File: config.mk
export PLATFORM = ihp-sg13g2
export DESIGN_NAME = cnt_seq
export DESIGN_NICKNAME = d
export VERILOG_FILES = /design/src/rtl/cnt_seq.sv
export SDC_FILE = /design/constraint.sdc
export NUM_CORES = 1
export LEC_CHECK = 0
export BUFFER_PORTS_ARGS = -buffer_cell sg13g2_buf_4
export CORE_ASPECT_RATIO = 1.1
export CORE_UTILIZATION = 60
export CTS_BUF_LIST = sg13g2_buf_4 sg13g2_buf_8
export DETAILED_ROUTE_END_ITERATION = 12
export GPL_TIMING_DRIVEN = 0
export PLACE_DENSITY_LB_ADDON = 0.08
export SLEW_MARGIN = 20
export SYNTH_ARGS = -nofsm -noshare
export SYNTH_HDL_FRONTEND = slang
export SYNTH_SLANG_ARGS = --single-unit
File: constraint.sdc
create_clock -name CP -period 2.3 [get_ports CP]
set_input_delay 0.46 -clock CP [delete_from_list [all_inputs] [get_ports CP]]
set_output_delay 0.46 -clock CP [all_outputs]
set_load 0.03 [all_outputs]
File: src/rtl/cnt_seq.sv
`default_nettype none
// ----------------------------------------------------------------------------
// cnt_seq : load/enable sequencer driving a 4-bit presettable counter through
//           a programmed list of preset values (multi-interval timer).
// Optional: CNT_SEQ_LOOP_EN adds a 'loop' input that restarts the list.
// Revision: 1.0  initial release
// ----------------------------------------------------------------------------
module cnt_seq #(
  parameter int WIDTH   = 4,
  parameter int ENTRIES = 4,
  parameter int AW      = 2
) (
  input  logic             CP,
  input  logic             MR,
  input  logic             start,
  input  logic             pause,
  input  logic             cfg_we,
  input  logic [AW-1:0]    cfg_addr,
  input  logic [WIDTH-1:0] cfg_data,
  input  logic [AW-1:0]    n_last,
  input  logic             TC,
`ifdef CNT_SEQ_LOOP_EN
  input  logic             loop,
`endif
  output logic [WIDTH-1:0] P,
  output logic             PE,
  output logic             CET,
  output logic             CEP,
  output logic             busy,
  output logic             done,
  output logic [AW-1:0]    seg_idx,
  output logic [7:0]       seg_cnt
);

  localparam logic [1:0] S_IDLE = 2'd0;
  localparam logic [1:0] S_LOAD = 2'd1;
  localparam logic [1:0] S_RUN  = 2'd2;
  localparam logic [1:0] S_DONE = 2'd3;

  logic [1:0]       state;
  logic [WIDTH-1:0] tbl [ENTRIES];
  logic             run_exit;
  logic             at_last;
  logic             loop_go;

  // TC while paused means the counter is parked on 15, not wrapping.
  assign run_exit = (state == S_RUN) && TC && !pause;
  assign at_last  = (seg_idx == n_last);

`ifdef CNT_SEQ_LOOP_EN
  assign loop_go = loop;
`else
  assign loop_go = 1'b0;
`endif

  always_ff @(posedge CP) begin
    if (MR) begin
      state   <= S_IDLE;
      seg_idx <= '0;
      seg_cnt <= '0;
      for (int i = 0; i < ENTRIES; i++) begin
        tbl[i] <= '0;
      end
    end else begin
      if (state == S_IDLE && cfg_we) begin
        tbl[cfg_addr] <= cfg_data;
      end
      case (state)
        S_IDLE: begin
          if (start) begin
            seg_idx <= '0;
            seg_cnt <= '0;
            state   <= S_LOAD;
          end
        end
        S_LOAD: state <= S_RUN;
        S_RUN: begin
          if (run_exit) begin
            if (seg_cnt != 8'hFF) begin
              seg_cnt <= seg_cnt + 8'd1;
            end
            if (at_last && !loop_go) begin
              state <= S_DONE;
            end else begin
              seg_idx <= at_last ? '0 : seg_idx + 1'b1;
              state   <= S_LOAD;
            end
          end
        end
        S_DONE:  state <= S_IDLE;
        default: state <= S_IDLE;
      endcase
    end
  end

  // Table is frozen while busy, so P stays constant through a segment.
  assign P    = (state == S_LOAD || state == S_RUN) ? tbl[seg_idx] : '0;
  assign PE   = (state != S_LOAD);
  assign CET  = (state == S_RUN);
  assign CEP  = (state == S_RUN) && !pause;
  assign busy = (state != S_IDLE);
  assign done = (state == S_DONE);

endmodule
`default_nettype wire
==> results of run 1 <==
## layer usage
| metal | global-route usage (%) | vias to the layer above | wire (um) |
|---|---|---|---|
| Metal4 | 0.526 | 0 | 261 |
| Metal1 | - | 748 | - |
| Metal3 | 10.4 | 49 | 2240 |
| Metal2 | 22.0 | 654 | 3290 |
| Metal5 | 0 | - | 0 |
## worst max-delay path, delay by kind of cell, from the launching register on
kind	cells	cell delay [ps]
buffers and inverters	5	650
and+or+nand+nor	3	390
DFF	1	180
## cells in the mapped netlist (all sizes together) (2+ instances only)
cell type / instances / area (sq um)
nor4: 4 / 54.4
nand4: 4 / 43.5
nand3b: 2 / 25.4
and2: 10 / 90.7
mux4: 4 / 152
nor3: 4 / 43.5
nand2b: 8 / 72.6
a21o: 2 / 25.4
a21oi: 17 / 154
nand3: 4 / 36.3
o21ai: 6 / 54.4
nand2: 10 / 72.6
nor2: 13 / 98.0
inv: 7 / 38.1
xnor2: 2 / 29.0
dfrbpq: 30 / 1470
and4: 2 / 29.0
nor2b: 16 / 145
mux2: 13 / 236
buf: 8 / 67.1
## metrics by stage
stage	total power [uW]	setup WS, ps	hold WS (ps)	std cells
floorplan	802	1100	283	199
global route	1140	288	339	249
finish	1110	416	317	249
CTS	1110	402	316	249
detailed placement	847	568	305	238
global placement	839	841	294	231
## flip-flops by register name, indices dropped and copies added (netlist names), named ones only
register / flops
seg_cnt: 8
state: 2
seg_idx: 2
tbl: 16
## logic make-up (layout without fill, tap and decap cells)
group                  count (synthesis)  after routing  synth area share [%]
AND/OR/NAND/NOR                       78             78                  24.3
flip-flops                            30             30                  49.2
AO/OA/AOI/OAI                         27             27                  8.69
multiplexers                          17             17                  13.0
buffers and inverters                 15             65                  3.53
XOR/XNOR                               2              2                 0.973
other                                  1             30                 0.243
## power groups by stage
stage	clock network (uW)	logic [uW]	registers (uW)
floorplan	0	66.9	735
global placement	0	104	736
detailed placement	0	111	736
CTS	270	112	728
global route	289	123	728
finish	265	113	728
## layout make-up
class | instances | area, sq um | area share, %
plain buffers | 8 | 67.1 | 1.74
clock buffers | 9 | 131 | 3.39
clock inverters | 2 | 10.9 | 0.283
inverters | 7 | 38.1 | 0.989
multi-input cells | 124 | 1400 | 36.4
flip-flops and latches | 30 | 1470 | 38.2
tie cells | 30 | 218 | 5.65
repair buffers | 39 | 515 | 13.4
## worst paths after layout
path,start,to,slack (ps),cells past startpoint
setup / recovery,state[1]$_SDFFE_PP0P_,P[1],420,8
hold reg to reg,tbl[3][1]$_DFFE_PP_,tbl[3][1]$_DFFE_PP_,320,2
setup reg to reg,state[1]$_SDFFE_PP0P_,seg_idx[0]$_SDFFE_PP0P_,940,8
hold / removal,tbl[3][1]$_DFFE_PP_,tbl[3][1]$_DFFE_PP_,320,2
==> flow_summary.yaml, run 1 <==
detailed_routing:
  vias_per_cell: 5.83
  drt-pass1-iter-count: 4
  detail-route-antenna-nets: 0
  drc: 0
  totalWireLength_um: 5790
  wl_per_cell_um: 23.2
  vias: 1451
  drtIter0Drc: 89
clocking:
  postCtsHoldBufs: 0
  postCtsResizedCells: 0
  cts_buffers: 9
  cts_root_buffer: "buf_4"
  clock_path_buffers: 2
  worstSkewPairLatency_ps: 210
  cts_tree: "done"
  htreeDepth: 3
  postCtsSetupBuffers: 0
  cts.reportedPaths.clkPinSlew_ps: 40
  cts.sinks: 30
die:
  coreArea_sq_mm: 0.00479
  fp-row-count: 19
  initial_utilization_pct: 62.3
  tap_cells: 0
  dieHeight_um: 109
  fp.dieArea_sq_mm: 0.0111
  io_pins: 33
  die_x_um: 102
setup_path:
  cp-start-kind: "flop"
  worstSetupPathType: "reg -> out"
  worstPathArrival_ps: 1420
  worst-path-max-fanout: 8
  critPathMaxStageDelay_ps: 180
  cpMaxStageDelayCell: "dfrbpq_1"
  cpMostUsedCell: "buf_1"
  cp_cell_sequence: "buf_4, buf_1, nand2b_1, buf_1, buf_1, nand2_1, and2_1, buf_4"
  cp.required_ps: 1840
  end_kind: "output port"
pwr:
  p_switching_uw: 185
  irDropWorstVdd_uv: 7070
  p_clk_share_pct: 24.0
  powerDensity_mw_per_mm2: 287
  power_leakage_uw: 0.0844
  pwr-share-seq_pct: 65.8
  combinationalPowerShare_pct: 10.2
  switching_share_pct: 16.7
  p_int_uw: 921
place:
  portBuffers: 32
  hpwl_um: 4630
  dpl_cell_area_sq_mm: 0.00371
  gp_congestion: 0.518
final_layout:
  syn_to_final_growth_pct: 29.1
  layout_common_cells: "buf_4, dfrbpq_1, tiehi, a21oi_1, nor2b_1"
  final_net_count: 263
  final_area_sq_mm: 0.00385
  n_fill_cell: 194
  layout.cells.most_common: "buf_4"
  post-route-util_pct: 80.4
  drive_above_1_share_pct: 18.5
  antenna_cells: 0
synthesis:
  synth_warnings: 1
  syn_avg_cell_area_sq_um: 17.6
  synthCells: 170
  ys.flop_type: "dfrbpq_1"
  yosysSeqAreaShare_pct: 49.2
  synth_cell_type_count: 29
  synth.cell_area_sq_mm: 0.00298
  synth-seq-cells: 30
timing:
  report.final.slew_viol_count: 0
  finalSetupViolCount: 0
  report.final.hold_viol_count: 0
  fin_crit_ps: 1880
  fmax_mhz: 531
  tightest_slew_ps: 369
  drv_fanout: 0
  setup-tns-final_ps: 0
  relSlewSlack_pct: 85.3
  fin_crit_sh_pct: 81.9
  skew_ps: 3.35
  grt_setup_unrepaired: "no"
global_route:
  grt_pass1_vias: 1558
  grt_pass1_wl_um: 9570
  grt_use_total_pct: 7.80
  grt_max_degree: 9
  gr-total-overflow: 0
  antenna_found_initial: 0
outcome:
  status: "finished, final reports clean"
hold_path:
  hp-class: "reg -> reg"
run:
  drv_cap: 0
Note: power is estimated with default switching activity, not from simulation.
==> run 2: changes to the inputs <==
--- a/config.mk
+++ b/config.mk
@@ -7,7 +7,7 @@
 export LEC_CHECK = 0
 export BUFFER_PORTS_ARGS = -buffer_cell sg13g2_buf_4
 export CORE_ASPECT_RATIO = 1.1
-export CORE_UTILIZATION = 60
+export CORE_UTILIZATION = 57
 export CTS_BUF_LIST = sg13g2_buf_4 sg13g2_buf_8
 export DETAILED_ROUTE_END_ITERATION = 12
 export GPL_TIMING_DRIVEN = 0
==> constraint.sdc (replaced) <==
create_clock -name CP -period 1.9 [get_ports CP]
set_input_delay 0.38 -clock CP [delete_from_list [all_inputs] [get_ports CP]]
set_output_delay 0.38 -clock CP [all_outputs]
set_load 0.03 [all_outputs]
==> run 2 against run 1 <==
  * Core utilization down 2.2 points
  * Clock power up 26%
  * First-iteration DRC count increased by 88%
  * Sequential power grew 21%
  * Worst setup slack worse by 280 ps
  * Largest cell class unchanged
  * Routed wire length up 3.6%
  * Total power is 22% higher
  * Cell area barely moved
  * Highest routed layer is now Metal5
  * Critical path type unchanged
  * Worst hold slack worse by 6.9 ps
  * Register-to-register slack lost 430 ps
==> flow_summary.yaml, run 2 (synthesis results as in run 1) <==
global_route:
  gr-total-overflow: 0
  grt_use_total_pct: 7.64
  grt_pass1_wl_um: 9450
  antenna_found_initial: 0
  grt_max_degree: 9
  grt_pass1_vias: 1471
final_layout:
  layout.cells.most_common: "buf_4"
  multi_input_area_sq_mm: 0.00141
  ff_latch_area_sq_mm: 0.00147
  regMostFlops: "tbl"
  largest_reg_flops: 16
  post-route-util_pct: 78.2
  n_fill_cell: 219
  syn_to_final_growth_pct: 29.2
  layoutNonFillerInstCount: 249
  drive_above_1_share_pct: 18.9
  final_net_count: 263
  layout_common_cells: "buf_4, dfrbpq_1, tiehi, a21oi_1, nor2b_1"
  reg_top3: "tbl x16, seg_cnt x8"
  antenna_cells: 0
outcome:
  status: "finished, final reports clean"
timing:
  fin_crit_ps: 1760
  report.final.slew_viol_count: 0
  finalWorstSetupSlack_ps: 140
  fmax_mhz: 568
  fin_crit_sh_pct: 92.6
  relSlewSlack_pct: 84.4
  setup-tns-final_ps: 0
  whs_ps: 310
  grt_setup_unrepaired: "no"
  report.final.hold_viol_count: 0
  finalSetupViolCount: 0
  drv_fanout: 0
  tightest_slew_ps: 391
  skew_ps: 5.64
clocking:
  cts.sinks: 30
  cts_buffers: 9
  cts.reportedPaths.clkPinSlew_ps: 40
  clock_path_buffers: 2
  cts_tree: "done"
  postCtsSetupBuffers: 0
  worstSkewPairLatency_ps: 220
  cts_root_buffer: "buf_4"
  htreeDepth: 3
setup_path:
  worstPathArrival_ps: 1380
  cpMostUsedCell: "buf_1"
  cp-start-kind: "flop"
  crit_buf_inv: 5
  crit_family: "buffers and inverters"
  critPathMaxStageDelay_ps: 180
  worstSetupPathType: "reg -> out"
  cp.required_ps: 1520
  worst-path-max-fanout: 8
  cp_cell_sequence: "buf_4, buf_1, nand2b_1, buf_1, buf_1, nand2_2, and2_1, buf_4"
  cpMaxStageDelayCell: "dfrbpq_1"
  end_kind: "output port"
die:
  fp-row-count: 19
  dieHeight_um: 111
  coreArea_sq_mm: 0.00493
  die_x_um: 104
  tap_cells: 0
  fp.dieArea_sq_mm: 0.0115
  io_pins: 33
  initial_utilization_pct: 60.5
detailed_routing:
  vias: 1503
  detail-route-antenna-nets: 0
  drt-pass1-iter-count: 4
  drtIter0Drc: 167
  drc: 0
  wl_per_cell_um: 24.1
  vias_per_cell: 6.04
  totalWireLength_um: 6000
pwr:
  powerDensity_mw_per_mm2: 350
  irDropWorstVdd_uv: 2770
  power_leakage_uw: 0.0905
place:
  dp_cells: 238
  dp_slack_ps: 336
  gp_congestion: 0.503
  hpwl_um: 4710
  portBuffers: 32
hold_path:
  hp-class: "reg -> reg"
run:
  drv_cap: 0
-- run 2: worst paths after layout --
check | startpoint | endpoint | slack [ps] | depth (start not counted)
worst max-delay path | state[1]$_SDFFE_PP0P_ | P[0] | 140 | 8
worst min-delay path | seg_cnt[7]$_SDFFE_PP0P_ | seg_cnt[7]$_SDFFE_PP0P_ | 310 | 2
worst max register to register | seg_cnt[0]$_SDFFE_PP0P_ | seg_cnt[4]$_SDFFE_PP0P_ | 510 | 5
worst min register to register | seg_cnt[7]$_SDFFE_PP0P_ | seg_cnt[7]$_SDFFE_PP0P_ | 310 | 2
-- run 2: cell type report --
type | count | area share [%]
Buffer | 8 | 1.74
Multi-Input combinational cell | 124 | 36.5
Sequential cell | 30 | 38.1
Clock buffer | 9 | 3.39
Timing Repair Buffer | 39 | 13.4
Tie cell | 30 | 5.65
Inverter | 7 | 0.988
Clock inverter | 2 | 0.282
-- run 2: report_power, final --
part	switching [uW]	internal (uW)
clock network	157	176
registers	6.27	875
logic	72.3	64.8
-- run 2: through the flow --
stage / total power (uW) / instance area, sq um
after CTS: 1350 / 3850
after global routing: 1400 / 3860
final: 1350 / 3860
after global placement: 1020 / 3660
after floorplan: 971 / 3200
after detailed placement: 1020 / 3710
-- run 2: tightest hold or removal path: cells and delay by family (launching register included) --
family           cells  cell delay [ps]
AO/OA/AOI/OAI        1               50
flip-flops           1              190
AND/OR/NAND/NOR      1               30
-- run 2: repair_timing --
action / CTS / global route
hold endpoints to repair: 0 / 0
hold buffers: 0 / 0
resized for setup: 0 / 1
setup endpoints to repair: 0 / 4
-- run 2: routing by layer --
metal	GRT usage [%]	vias to the layer above	routed length, um
Metal5	0	-	8
Metal4	0.547	2	403
Metal3	10.1	83	2370
Metal2	21.5	663	3220
Metal1	-	755	-
